--- config.mk ---
export PLATFORM = ihp-sg13g2
export DESIGN_NAME = ddr3_wr_arbiter
export DESIGN_NICKNAME = d
export VERILOG_FILES = /design/src/rtl/ddr3_wr_arbiter.sv
export SDC_FILE = /design/constraint.sdc
export NUM_CORES = 1
export LEC_CHECK = 0
export BUFFER_PORTS_ARGS = -buffer_cell sg13g2_buf_2
export CORE_AREA = 25 25 289 292
export DETAILED_ROUTE_END_ITERATION = 10
export DIE_AREA = 0 0 314 317
export PLACE_DENSITY = 0.6
export REMOVE_ABC_BUFFERS = 1
export SYNTH_ARGS = -nofsm -noshare
export SYNTH_HDL_FRONTEND = slang
export SYNTH_SLANG_ARGS = --single-unit
--- constraint.sdc ---
create_clock -name i_ddr_clk -period 6.3 [get_ports i_ddr_clk]
set_clock_uncertainty 0.2 [all_clocks]
set_input_delay 1.575 -clock i_ddr_clk [delete_from_list [all_inputs] [get_ports i_ddr_clk]]
set_output_delay 1.575 -clock i_ddr_clk [all_outputs]
set_load 0.005 [all_outputs]
--- src/rtl/ddr3_wr_arbiter.sv ---
// Write-port arbiter in front of the DDR3 controller: priority plus
// round-robin selection, command forwarding and per-channel data muxing.
module ddr3_wr_arbiter #(
   parameter int CHN_NUM    = 4,
   parameter int DATA_WIDTH = 128,
   parameter int ADDR_WIDTH = 27,
   parameter int LEN_WIDTH  = 12
) (
   input  logic                           i_ddr_clk,
   input  logic                           i_rst,
   input  logic [CHN_NUM-1:0]             i_chn_req,
   input  logic [CHN_NUM*16-1:0]          i_chn_priority,
   input  logic [CHN_NUM*ADDR_WIDTH-1:0]  i_chn_start_addr,
   input  logic [CHN_NUM*LEN_WIDTH-1:0]   i_chn_data_length,
   input  logic [CHN_NUM*DATA_WIDTH-1:0]  i_chn_wdata,
   output logic [CHN_NUM-1:0]             o_chn_ack,
   output logic [CHN_NUM-1:0]             o_chn_wdata_rdy,
   output logic [CHN_NUM-1:0]             o_chn_wr_done,
   output logic                           o_mc_wr_req,
   output logic [ADDR_WIDTH-1:0]          o_mc_addr,
   output logic [LEN_WIDTH-1:0]           o_mc_len,
   input  logic                           i_mc_cmd_ack,
   input  logic                           i_mc_wdata_rdy,
   output logic [DATA_WIDTH-1:0]          o_mc_wdata,
   input  logic                           i_mc_wr_done,
   output logic [2:0]                     o_grant_chn,
   output logic                           o_busy,
   output logic                           o_err
);

   localparam int IW = (CHN_NUM > 1) ? $clog2(CHN_NUM) : 1;

   typedef enum logic [2:0] {
      S_IDLE,
      S_LATCH,
      S_CMD,
      S_DATA,
      S_WAIT_DONE,
      S_DONE
   } state_t;

   state_t                r_state;
   logic [IW-1:0]         r_win;
   logic [IW-1:0]         r_grant;
   logic [IW-1:0]         r_rr_ptr;
   logic [ADDR_WIDTH-1:0] r_addr;
   logic [LEN_WIDTH-1:0]  r_len;
   logic [LEN_WIDTH-1:0]  r_cnt;
   logic                  r_err;

   logic [15:0]           w_prio  [CHN_NUM];
   logic [ADDR_WIDTH-1:0] w_addr  [CHN_NUM];
   logic [LEN_WIDTH-1:0]  w_len   [CHN_NUM];
   logic [DATA_WIDTH-1:0] w_wdata [CHN_NUM];

   genvar gi;
   generate
      for (gi = 0; gi < CHN_NUM; gi++) begin : g_unpack
         assign w_prio[gi]  = i_chn_priority[gi*16 +: 16];
         assign w_addr[gi]  = i_chn_start_addr[gi*ADDR_WIDTH +: ADDR_WIDTH];
         assign w_len[gi]   = i_chn_data_length[gi*LEN_WIDTH +: LEN_WIDTH];
         assign w_wdata[gi] = i_chn_wdata[gi*DATA_WIDTH +: DATA_WIDTH];
      end
   endgenerate

   // Scan in round-robin order; strict '>' lets the first tied channel win
   logic [IW-1:0] w_win;
   logic [IW-1:0] w_idx;
   logic [15:0]   w_best;
   logic          w_found;

   always_comb begin
      w_win   = '0;
      w_idx   = '0;
      w_best  = '0;
      w_found = 1'b0;
      for (int k = 0; k < CHN_NUM; k++) begin
         w_idx = IW'((int'(r_rr_ptr) + 1 + k) % CHN_NUM);
         if (i_chn_req[w_idx] && (!w_found || w_prio[w_idx] > w_best)) begin
            w_found = 1'b1;
            w_best  = w_prio[w_idx];
            w_win   = w_idx;
         end
      end
   end

   logic [CHN_NUM-1:0] w_grant_oh;

   always_comb begin
      w_grant_oh          = '0;
      w_grant_oh[r_grant] = 1'b1;
   end

   logic w_last_beat;
   assign w_last_beat = i_mc_wdata_rdy && ((r_cnt + 1'b1) == r_len);

   always_ff @(posedge i_ddr_clk or posedge i_rst) begin
      if (i_rst) begin
         r_state  <= S_IDLE;
         r_win    <= '0;
         r_grant  <= '0;
         r_rr_ptr <= '0;
         r_addr   <= '0;
         r_len    <= '0;
         r_cnt    <= '0;
         r_err    <= 1'b0;
      end else begin
         unique case (r_state)
            S_IDLE: begin
               if (|i_chn_req) begin
                  r_win   <= w_win;
                  r_state <= S_LATCH;
               end
            end
            S_LATCH: begin
               r_grant <= r_win;
               r_addr  <= w_addr[r_win];
               r_len   <= w_len[r_win];
               r_cnt   <= '0;
               r_state <= (w_len[r_win] == '0) ? S_DONE : S_CMD;
            end
            S_CMD: begin
               if (i_mc_cmd_ack)
                  r_state <= S_DATA;
            end
            S_DATA: begin
               if (i_mc_wdata_rdy)
                  r_cnt <= r_cnt + 1'b1;
               // done together with the final beat is a clean finish
               if (w_last_beat) begin
                  r_state <= i_mc_wr_done ? S_DONE : S_WAIT_DONE;
               end else if (i_mc_wr_done) begin
                  r_err   <= 1'b1;
                  r_state <= S_DONE;
               end
            end
            S_WAIT_DONE: begin
               if (i_mc_wr_done)
                  r_state <= S_DONE;
            end
            S_DONE: begin
               r_rr_ptr <= r_grant;
               r_state  <= S_IDLE;
            end
            default: r_state <= S_IDLE;
         endcase
      end
   end

   assign o_chn_ack       = (r_state == S_CMD && i_mc_cmd_ack) ? w_grant_oh : '0;
   assign o_chn_wdata_rdy = (r_state == S_DATA && i_mc_wdata_rdy) ? w_grant_oh : '0;
   assign o_chn_wr_done   = (r_state == S_DONE) ? w_grant_oh : '0;
   assign o_mc_wr_req     = (r_state == S_CMD);
   assign o_mc_addr       = r_addr;
   assign o_mc_len        = r_len;
   assign o_mc_wdata      = w_wdata[r_grant];
   assign o_grant_chn     = 3'(r_grant);
   assign o_busy          = (r_state != S_IDLE);
   assign o_err           = r_err;

endmodule

---- After elaboration in Yosys (flattened, before gate mapping) ----
Index checks and enable logic that the tools add are counted.
operators by class
  add/sub/neg operators ................... 5
  $lt $le $gt $ge ......................... 15
  equal/unequal tests ..................... 9
  multiplexer cells ....................... 53
  bitwise logic cells ..................... 7
  reduce and logical (&&, ||, !) cells .... 22
operators with widths
  cell                   count
  $bmux 128 s2           1
  $mux 128               2
  $mux 16                11
  $bmux 16 s2            4
  $bmux 27 s2            1
  $mux 27                2
  $gt 16x16->1           3
  $mux 12                3
  $bmux 12 s2            1
  $pmux 12 s2            1
  $ge 3x3->1 const B     6
  $not 2->3              6
  $lt 2x3->1 const B     5
  $mux 3                 5
  $pmux 3 s5             1
  $add 12x1->12 const B  1
  $eq 12x12->1           1
  $logic_not 12->1       1
  $mux 4                 3
  $mux 1                 9
  $bmux 1 s2             4
  $mux 2                 4
  $logic_and 1x1->1      7
  $add 2x2->2 const B    3
  17 further kinds       26
word-level totals
  bits in registers ....................... 61
  logic and storage cells ................. 119

---- Logic depth before layout (Yosys ltp) ----
Gate-level depths: netlist (run 1).
  depth after elaboration ................. 18
  mapped depth ............................ 31
  depth with buffers taken out ............ 20

---- Least setup slack after synthesis (run 1) ----
No wires, ideal clock.
  path type ............................... input port to flip-flop
  start point ............................. input port i_chn_req[2]
  end point ............................... register r_win[0]
  setup time .............................. 0.127 ns
  arrival ................................. 4.795 ns
  path slack .............................. 1.178 ns
  cell stages on the path ................. 29
  cell sequence ........................... buf_4 -> mux4_1 -> buf_8 -> inv_4 -> buf_4 -> a221oi_1 -> nand3_1 -> or2_1 -> o21ai_1 -> a221oi_1 -> buf_1 -> buf_8 -> nand3b_1 -> buf_8 -> a21o_1 -> a221oi_1 -> buf_2 -> and3_1 -> nand3b_1 -> buf_4 -> a21oi_2 -> mux2_1 -> xnor2_1 -> nor4_2 -> and4_1 -> buf_2 -> or2_2 -> a21oi_2 -> o21ai_1
on the way
  cells in the longest elaborated chain, start to end .. 15
  elaborated cells on any way between the ends .. 32
  classes of those cells .................. order compare: 3; mux: 18; reduce/logical: 11
ends and longest elaborated chain
  what                                             line  text
  start: declaration                               11    input logic [CHN_NUM-1:0] i_chn_req,
  $bmux 1 s2                                       79    if (i_chn_req[w_idx] && (!w_found || w_prio[w_idx] > w_best)) begin
  $mux 1 (not written as such)                     79
  $mux 16 or $mux 1 (tied branches)                79
  $gt 16x16->1 or $logic_not 1->1 (tied branches)  79
  $logic_or 1x1->1                                 79
  $logic_and 1x1->1                                79
  $mux 16 or $mux 1 (tied branches)                79
  $gt 16x16->1 or $logic_not 1->1 (tied branches)  79
  $logic_or 1x1->1                                 79
  $logic_and 1x1->1                                79
  $mux 16 or $mux 1 (tied branches)                79
  $gt 16x16->1 or $logic_not 1->1 (tied branches)  79
  $logic_or 1x1->1                                 79
  $logic_and 1x1->1                                79
  $mux 2                                           79
  end signal: assignment                           111   r_win <= w_win;
  end: declaration                                 43    logic [IW-1:0] r_win;
Several ways; a longest one is shown, not always the timed one. The select of a mux whose other input is x is not followed.
A chain may end at the register's enable or synchronous reset.

---- Worst setup path in the final report (run 1) ----
  start point ............................. input port i_chn_req[2]
  end point ............................... register r_win[1]
Same word-level chain as after synthesis.

==> results.md, run 1 <==
* XOR/XNOR share of the synthesized area at 0.0173
* Final min period at slightly below 6 ns
* Clock-pin transition on the worst setup and hold timing paths at roughly 0.030 ns
* Fraction of layout instances using a drive strength above 1 at 0.448
* Vias at roughly 16000
* Worst slew margin relative to its limit at 0.645
* Final count of negative-setup-slack endpoints at 0
* Arrival @ worst endpoint at between 5 and 6 ns
* Number of different library cells in the post-synthesis netlist at 39
* Crit Path Class: in -> reg
* 1st-iter DRT viols at roughly 1700
* Initial core utilization at 0.302
* Largest cells by area after synthesis: sg13g2_mux4_1 (40%), sg13g2_dfrbpq_1 (14%), sg13g2_mux2_1 (6.5%)
* Endpoint kind of the worst setup timing path: flop
* Period Utilization, post-route at 0.921
* Pin count of the biggest net entering global routing at 17
* Proportion of synthesized area in mux cells at 0.467
* CP peak stage delay at roughly 0.34 ns
* Total global-route track usage at 0.182
* Via count of the first global-routing pass at roughly 15000
* # Taps at 0
* Synthesized area at ~0.021 sq mm
* First-pass detailed-route iteration total at 5
* Number of maximum-capacitance violations at 0
* Metal3 Usage GRT at 0.272
* Placeable core region at 0.0697 sq mm
* Final count of hold timing violations at 0
* Warnings from Yosys at 1
* CP Launch Type: primary input
* Post-synthesis cell count at between 1000 and 1500
* Failing checks: fanout limit
* Total Nets Final at 2865
* Floorplan die width at 314 um
* Seq/Total Area, Yosys at 0.142
* Buffers and inverters on the worst path at 3
* Post-placement worst setup slack at around 0.33 ns
* Maximum vdd drop at 0.00461 V
* Total Die Area at ~0.1 sq mm
* Leftover overflow at the end of global routing at 0
* Die span in y at 317 um
* Required time of the critical path at 6.26 ns
* Number of max-fanout violations in the final report at 1
* TritonCTS Sinks at about 60
* CTS H-tree lvls at 4
* Final slew viol count at 0
* IO Count at around 900
* Outcome: finished with violations
* Count of instances resized after the clock tree is built at 0
* Synthesized-area fraction occupied by ao, oa, aoi and oai cells at 0.107
* Pleak at 2710 nW
* Initial antenna violation count at 12
* Fin Setup TNS at 0 ns
* Metal4 routing resource usage after global routing at 0.0203
* Post-detail-place hpwl at 135000 um
* Port buffer count at between 900 and 1000
* Largest area contributor in the netlist: sg13g2_mux4_1
* Wire length of the first global-routing pass at 181000 um
* TritonCTS buffer count at 17
* Dominant combinational cell family by area after synthesis: multiplexers
* Detailed-route wire length at 146000 um
* Mean area per synthesized cell at 17.0 sq um
* Worst min path class: reg -> reg
* Clock tree from TritonCTS: built
* Residual DRC at 0
* Setup repair after global routing missed its margin: no
* Placer congestion estimate at about 0.78
* Area share of the largest cell type after synthesis at 0.402
* Power Density at 227 mW/mm^2
* Average wire per standard cell at 68.3 um
* Later-pin clock latency in the skew report at just under 0.3 ns
* CP max-delay cell: sg13g2_nor2_1
* Critical path, cell by cell: buf_2 > mux4_1 > buf_1 > buf_1 > nand2_1 > mux2_1 > nor3_1 > or3_1 > and2_1 > a221oi_1 > nor2_1 > o21ai_1 > a221oi_1 > and3_1 > nand3b_1 > a21oi_2 > mux2_1 > xnor2_1 > nor4_2 > and4_1 > or2_2 > a22oi_1 > a22oi_1
* Avg Vias per Cell at about 7.4
* Filler Cell Count at ~4400
* Detail Route Antenna Nets at 0
* Crit path max-delay family: simple AND/OR/NAND/NOR gates
* Clock tree buffer depth at 2
* Worst-path maximum fanout at 8
* Post-CTS setup-driven buffer insertion count at 0
* Register bit count reported by yosys at 61
* Metal2 track demand over resource at 0.424
* Worst setup margin at roughly 0.49 ns
* Hold-fix buffers, CTS at 0
* Simple logic cell fraction of the synthesized area at 0.167
* Busiest grt layer: Metal2
* Clk Tree Root Cell: sg13g2_buf_8
* Predominant post-synthesis flop cell: sg13g2_dfrbpq_1
* Total number of placement rows at 70
* Measured slew at the worst slew-check pin at 0.889 ns
* Fmax achieved at 172 MHz
* Relative area change from synthesis to final layout at 39.8%
==> cell usage after synthesis, drive strengths merged (17+ instances only) <==
master  number
o21ai       95
nand2       88
inv         61
mux4       222
mux2        75
a221oi      33
nor3        20
nor2b       24
a22oi       26
nand2b      48
nor2        70
nand3       37
buf        183
dfrbpq      61
a21oi       51
and2        22
xnor2       17
==> kinds of logic (layout without fill, tap and decap cells) <==
group	count (synthesis)	count (layout)
other	1	9
DFF	61	61
buffers and inverters	244	1133
AOI/OAI and AO/OA	217	217
xor gates and xnor gates	25	25
muxes	297	297
and+or+nand+nor	391	391
==> report_power, final <==
group	switching [W]	total, W	internal (W)
logic	0.00276	0.00528	0.00252
clock network	0.000148	0.000531	0.000381
registers	0.000111	0.000866	0.000756
total	0.00302	0.00668	0.00366
==> metrics by stage <==
stage / power [W] / area, sq um / util / hold slack, ns / instances
6_report: 0.00668 / 29400 / 0.422 / 0.0826 / 2133
5_1_grt: 0.00698 / 29400 / 0.422 / 0.0944 / 2131
4_1_cts: 0.00662 / 29400 / 0.421 / 0.0875 / 2125
3_5_place_dp: 0.00606 / 28600 / 0.410 / 0.0784 / 2105
3_3_place_gp: 0.00603 / 28600 / 0.410 / 0.0800 / 2105
2_1_floorplan: 0.00507 / 19300 / - / 0.0728 / 1053
==> metal layers <==
layer	share of wire	wire length, um	up-vias
Metal1	-	-	6773
Metal2	0.47	68900	7951
Metal3	0.43	62000	1002
Metal4	0.070	10100	130
Metal5	0.031	4540	-
==> path summary, 6_finish.rpt <==
path	from	end	slack, ns	depth (start not counted)
max	i_chn_req[2]	r_win[1]	0.49	23
min	o_err	o_err	0.08	1
max reg2reg	r_rr_ptr[1]	r_win[1]	1.14	23
min reg2reg	o_err	o_err	0.08	1
max in group asynchronous	i_rst	o_mc_addr[3]	3.71	5
min in group asynchronous	i_rst	r_state[0]	1.49	2
==> layout make-up <==
cell class,count,area (sq um),share of cell area
Multi-Input combinational cell,930,15900,0.542
Inverter,61,339,0.0115
Sequential cell,61,2990,0.102
Clock buffer,17,749,0.0255
Clock inverter,3,16.3,0.000555
Tie cell,1,7.26,0.000247
Antenna cell,8,43.5,0.00148
Timing Repair Buffer,1052,9310,0.317
==> placed cells by master (no fill, tap or decap), types with 20 or more instances in the layout <==
master           synthesis  layout
sg13g2_nor2b_1          23      23
sg13g2_mux2_1           75      75
sg13g2_o21ai_1          95      95
sg13g2_nand2b_1         48      48
sg13g2_nand2_1          86      86
sg13g2_and2_1           22      22
sg13g2_nand3_1          37      37
sg13g2_dfrbpq_1         61      61
sg13g2_mux4_1          222     222
sg13g2_nor3_1           20      20
sg13g2_a22oi_1          26      26
sg13g2_buf_2            18     924
sg13g2_a221oi_1         33      33
sg13g2_nor2_1           70      70
sg13g2_a21oi_1          49      49
sg13g2_inv_1            59      62
sg13g2_buf_1           140     128
==> flip-flops by register name (all words and copies together), names as in the netlist <==
name / flops
o_mc_len: 12
r_cnt: 12
r_rr_ptr: 2
o_err: 1
o_mc_addr: 27
r_grant: 2
r_state: 3
r_win: 2
==> worst register-to-register path: stages (launching register included) <==
cell and delay (ns):
sg13g2_dfrbpq_1 0.31, sg13g2_buf_1 0.26, sg13g2_buf_1 0.23, sg13g2_buf_1 0.29, sg13g2_mux4_1 0.20, sg13g2_buf_1 0.16
sg13g2_nor2_1 0.14, sg13g2_nand2_1 0.08, sg13g2_a221oi_1 0.23, sg13g2_and2_1 0.16, sg13g2_a221oi_1 0.15, sg13g2_nor2_1 0.34
sg13g2_o21ai_1 0.23, sg13g2_a221oi_1 0.29, sg13g2_and3_1 0.19, sg13g2_nand3b_1 0.27, sg13g2_a21oi_2 0.26, sg13g2_mux2_1 0.22
sg13g2_xnor2_1 0.11, sg13g2_nor4_2 0.22, sg13g2_and4_1 0.23, sg13g2_or2_2 0.11, sg13g2_a22oi_1 0.06, sg13g2_a22oi_1 0.08
Note: power is estimated with default switching activity, not from simulation.
==> run 2: changes to the inputs <==
BUFFER_PORTS_ARGS = not set   (was -buffer_cell sg13g2_buf_2)
DONT_BUFFER_PORTS = 1   (was not set)
PLACE_DENSITY = 0.44   (was 0.6)
==> results.md, run 2 (synthesis gave the netlist of run 1 again) <==
* Initial antenna violation count at 0
* CP peak stage delay at 0.28 ns
* Clock tree from TritonCTS: built
* Detailed-route wire length at ~130000 um
* Average wire per standard cell at between 100 and 150 um
* Final min period at ~5.5 ns
* Total number of placement rows at 70
* Reg-to-Reg Start: r_rr_ptr[1]
* Setup repair after global routing missed its margin: no
* Arrival @ worst endpoint at 5.44 ns
* Port buffer count at 0
* Worst min path class: reg -> reg
* Avg Vias per Cell at ~10
* Final count of hold timing violations at 0
* Number of cells traversed by the worst hold path at 1
* CP max-delay cell: sg13g2_mux4_1
* Largest register FFs at 27
* Critical path, cell by cell: mux4_1 > buf_1 > buf_1 > a21oi_1 > nor3_1 > a21oi_1 > nand2b_1 > a221oi_1 > buf_1 > buf_1 > nand3b_1 > o21ai_1 > a221oi_1 > and3_1 > nand3b_1 > buf_1 > a221oi_1 > or3_1 > nand3_1 > nor4_2 > and4_1 > or2_2 > a22oi_1 > a22oi_1
* Endpoint kind of the worst setup timing path: flop
* Failing checks: fanout limit
* Fraction of layout instances using a drive strength above 1 at 0.0265
* Required time of the critical path at around 6.3 ns
* Post-placement worst setup slack at a little under 0.6 ns
* First-pass detailed-route iteration total at 4
* Floorplan die width at 314 um
* Measured slew at the worst slew-check pin at 0.461 ns
* Final slew viol count at 0
* Number of antenna cells inserted at 0
* Vias at between 10000 and 15000
* Clock-pin transition on the worst setup and hold timing paths at 0.03 ns
* Total global-route track usage at 0.157
* Clock tree buffer depth at 2
* Later-pin clock latency in the skew report at between 0.2 and 0.3 ns
* CTS H-tree lvls at 4
* Fmax achieved at roughly 180 MHz
* Crit Path Class: in -> reg
* Relative area change from synthesis to final layout at 0.0000190%
* Outcome: finished with violations
* Wire length of the first global-routing pass at 153000 um
* Total Die Area at around 0.10 sq mm
* IO Count at roughly 930
* Reg-to-Reg End: r_win[1]
* Worst-path maximum fanout at 8
* Post-CTS setup-driven buffer insertion count at 0
* TritonCTS Sinks at 61
* First element of the critical path: i_chn_req[2]
* Most common cell after layout, fill and taps aside: sg13g2_mux4_1
* Final count of negative-setup-slack endpoints at 0
* Die span in y at around 320 um
* Most frequent cells in the layout: sg13g2_mux4_1 (222), sg13g2_buf_1 (129), sg13g2_o21ai_1 (95)
* Residual DRC at 0
* Depth of the worst register-to-register path at 28
* TritonCTS buffer count at 17
* Placer congestion estimate at ~0.9
* Detail Route Antenna Nets at 0
* Hold-fix buffers, CTS at 0
* Initial core utilization at 0.302
* Number of maximum-capacitance violations at 0
* # Taps at 0
* Via count of the first global-routing pass at roughly 11000
* Count of instances resized after the clock tree is built at 0
* Worst setup margin at just over 0.8 ns
* End of the critical path: r_win[1]
* Worst-case register-to-register setup slack at ~1.2 ns
* Filler Cell Count at roughly 4600
* Leftover overflow at the end of global routing at 0
* 1st-iter DRT viols at about 1200
* Placeable core region at 0.0697 sq mm
* Number of max-fanout violations in the final report at 1
* Period Utilization, post-route at 0.870
* Clk Tree Root Cell: sg13g2_buf_8
* Post-detail-place hpwl at between 100000 and 150000 um
* CP dominant cell by count: sg13g2_buf_1
* Pin count of the biggest net entering global routing at 17
* Worst slew margin relative to its limit at 0.816
* Total Nets Final at 1947
* CP Launch Type: primary input
==> run 2: cell count changes in the layout (fill, tap and decap cells not counted), sizes merged <==
cell	before	now
buf	1069	151
antennanp	8	0
==> run 2: worst min path at each step <==
stage	slack, ns	startpoint	to
finish	0.11	r_cnt[11]	r_cnt[11]
global route	0.13	r_cnt[11]	r_cnt[11]
CTS	0.11	r_cnt[11]	r_cnt[11]
detailed placement	0.10	r_cnt[11]	r_cnt[11]
global placement	0.1	r_cnt[11]	r_cnt[11]
floorplan	0.07	o_err	o_err
==> run 2: cell type report <==
type,count,area [sq um],share of cell area
clock buffer,17,749,0.0356
clock inverter,3,16.3,0.000777
inverter,61,339,0.0161
multi-input combinational,930,15900,0.758
sequential,61,2990,0.142
tie,1,7.26,0.000345
timing repair buffer,134,982,0.0467
==> run 2: per-layer routing <==
metal | vias up | global-route usage | wire length, um
Metal5 | - | 0.0117 | 2800
Metal4 | 66 | 0.0205 | 8320
Metal3 | 667 | 0.234 | 52700
Metal1 | 4926 | - | -
Metal2 | 6175 | 0.375 | 61800
==> run 2: through the flow <==
stage / setup TNS [ns] / util / instance area [sq um] / hold WS, ns / instances
floorplan: -0.874 / - / 19300 / 0.0728 / 1053
global placement: 0 / 0.291 / 20300 / 0.100 / 1187
detailed placement: 0 / 0.291 / 20300 / 0.103 / 1187
CTS: 0 / 0.302 / 21000 / 0.111 / 1207
global route: 0 / 0.302 / 21000 / 0.130 / 1207
finish: 0 / 0.302 / 21000 / 0.108 / 1207
==> run 2: critical path, delay by kind of cell <==
kind | cells | cell delay [ns]
buffers and inverters | 5 | 0.93
AOI/OAI and AO/OA | 8 | 1.03
and+or+nand+nor | 10 | 1.62
muxes | 1 | 0.28
Power of run 2 is not shown: default switching activity piles up to over one toggle a cycle in this logic, so the estimate is an artifact.
==> run 3: changes to the inputs <==
CORE_AREA = 20 20 300 303   (was 25 25 289 292)
DIE_AREA = 0 0 320 323   (was 0 0 314 317)
PLACE_DENSITY = 0.4   (was 0.44)
==> results.md, run 3 (synthesis gave the netlist of run 1 again) <==
* Via count of the first global-routing pass at approximately 11000
* CTS H-tree lvls at 4
* Final slew viol count at 0
* Later-pin clock latency in the skew report at around 0.21 ns
* Worst-path maximum fanout at 8
* Filler Cell Count at about 5300
* Total global-route track usage at 0.130
* Residual DRC at 0
* Total Nets Final at just under 2000
* Number of maximum-capacitance violations at 0
* Wire length of the first global-routing pass at between 100000 and 150000 um
* 1st-iter DRT viols at between 600 and 700
* Placeable core region at about 0.078 sq mm
* Most frequent cells in the layout: sg13g2_mux4_1 (222), sg13g2_buf_1 (132), sg13g2_o21ai_1 (95)
* Total number of placement rows at between 70 and 80
* Final count of hold timing violations at 0
* Detail Route Antenna Nets at 0
* Clock tree from TritonCTS: built
* Detailed-route wire length at between 100000 and 150000 um
* Final min period at 5.60 ns
* Fin Setup TNS at 0 ns
* Worst setup margin at between 0.7 and 0.8 ns
* Post-detail-place hpwl at ~99000 um
* Period Utilization, post-route at 0.889
* Relative area change from synthesis to final layout at 0.121%
* Die span in y at ~320 um
* Measured slew at the worst slew-check pin at between 0.4 and 0.5 ns
* Port buffer count at 0
* Number of cells traversed by the worst hold path at 2
* Hold-fix buffers, CTS at 0
* Initial core utilization at 0.269
* Average wire per standard cell at between 80 and 90 um
* TritonCTS buffer count at 17
* Reg-to-Reg End: r_win[1]
* Number of max-fanout violations in the final report at 1
* Arrival @ worst endpoint at 5.48 ns
* Leftover overflow at the end of global routing at 0
* Count of instances resized after the clock tree is built at 0
* Failing checks: fanout limit
* Fmax achieved at about 180 MHz
* Post-placement worst setup slack at about 0.53 ns
* Setup repair after global routing missed its margin: no
* Fraction of layout instances using a drive strength above 1 at 0.0248
* Depth of the worst register-to-register path at 25
* Clock tree buffer depth at 2
* Crit Path Class: in -> reg
* Largest register FFs at 27
* Number of antenna cells inserted at 0
* Floorplan die width at roughly 320 um
* Avg Vias per Cell at 9.23
* Clock-pin transition on the worst setup and hold timing paths at roughly 0.02 ns
* First-pass detailed-route iteration total at 5
* Total Die Area at 0.103 sq mm
* # Taps at 0
* Worst min path class: reg -> reg
* TritonCTS Sinks at roughly 60
* End-of-flow core utilization at 0.269
* Endpoint kind of the worst setup timing path: flop
* IO Count at 926
* Number of instances in the placed design at between 1000 and 1500
* HP Start: r_win[0]
* Clk Tree Root Cell: sg13g2_buf_16
* Most common cell after layout, fill and taps aside: sg13g2_mux4_1
* Final count of negative-setup-slack endpoints at 0
* Post-route insts no fill at about 1200
* Reg-to-Reg Start: r_rr_ptr[0]
* Outcome: finished with violations
* Pin count of the biggest net entering global routing at 17
* Required time of the critical path at around 6 ns
* Post-CTS setup-driven buffer insertion count at 0
* Worst slew margin relative to its limit at 0.828
* Worst-case hold path end point: r_win[0]
* Initial antenna violation count at 11
* CP Launch Type: primary input
* Placer congestion estimate at 0.814
* Vias at between 10000 and 15000
* Worst-case register-to-register setup slack at ~1.2 ns
-- run 3: worst max path at each step --
stage	end	from	cells after the start	slack (ns)
after floorplan	r_win[1]	r_rr_ptr[0]	20	-0.46
after global placement	r_win[1]	i_chn_req[2]	25	0.59
after detailed placement	r_win[1]	i_chn_req[2]	23	0.53
after CTS	r_win[1]	i_chn_req[2]	23	0.73
after global routing	r_win[1]	i_chn_req[2]	25	0.32
final	r_win[1]	i_chn_req[2]	23	0.70
-- run 3: per-layer routing --
metal | routed length, um | share of wire | vias to the layer above | track usage
Metal1 | - | - | 4926 | -
Metal4 | 3310 | 0.031 | 100 | 0.00805
Metal2 | 44500 | 0.41 | 5681 | 0.248
Metal5 | 3270 | 0.030 | - | 0.0123
Metal3 | 57200 | 0.53 | 438 | 0.251
-- run 3: stage by stage --
stage,hold WS [ns],area (sq um)
2_1_floorplan,0.0728,19300
5_1_grt,0.101,21100
3_3_place_gp,0.0742,20300
6_report,0.0849,21100
4_1_cts,0.0854,21100
3_5_place_dp,0.0783,20300
-- run 3: worst max-delay path, cell delays in order --
cell and delay (ns):
sg13g2_mux4_1 0.30, sg13g2_buf_1 0.23, sg13g2_nand2_1 0.20, sg13g2_o21ai_1 0.13, sg13g2_nand3_1 0.13, sg13g2_or2_1 0.14
sg13g2_o21ai_1 0.14, sg13g2_a221oi_1 0.14, sg13g2_buf_1 0.16, sg13g2_o21ai_1 0.21, sg13g2_nand3_1 0.12, sg13g2_a221oi_1 0.28
sg13g2_and3_1 0.19, sg13g2_nand3b_1 0.23, sg13g2_buf_1 0.19, sg13g2_a221oi_1 0.20, sg13g2_or3_1 0.14, sg13g2_nand3_1 0.09
sg13g2_nor4_2 0.21, sg13g2_and4_1 0.23, sg13g2_or2_2 0.10, sg13g2_a22oi_1 0.06, sg13g2_a22oi_1 0.08
-- run 3: area by class of cell --
class / count / area [sq um] / area share
Clock buffer: 17 / 771 / 0.0366
Multi-Input combinational cell: 930 / 15900 / 0.757
Tie cell: 1 / 7.26 / 0.000345
Inverter: 61 / 339 / 0.0161
Sequential cell: 61 / 2990 / 0.142
Clock inverter: 3 / 16.3 / 0.000776
Timing Repair Buffer: 135 / 985 / 0.0468
Power of run 3 is left out for the same reason.
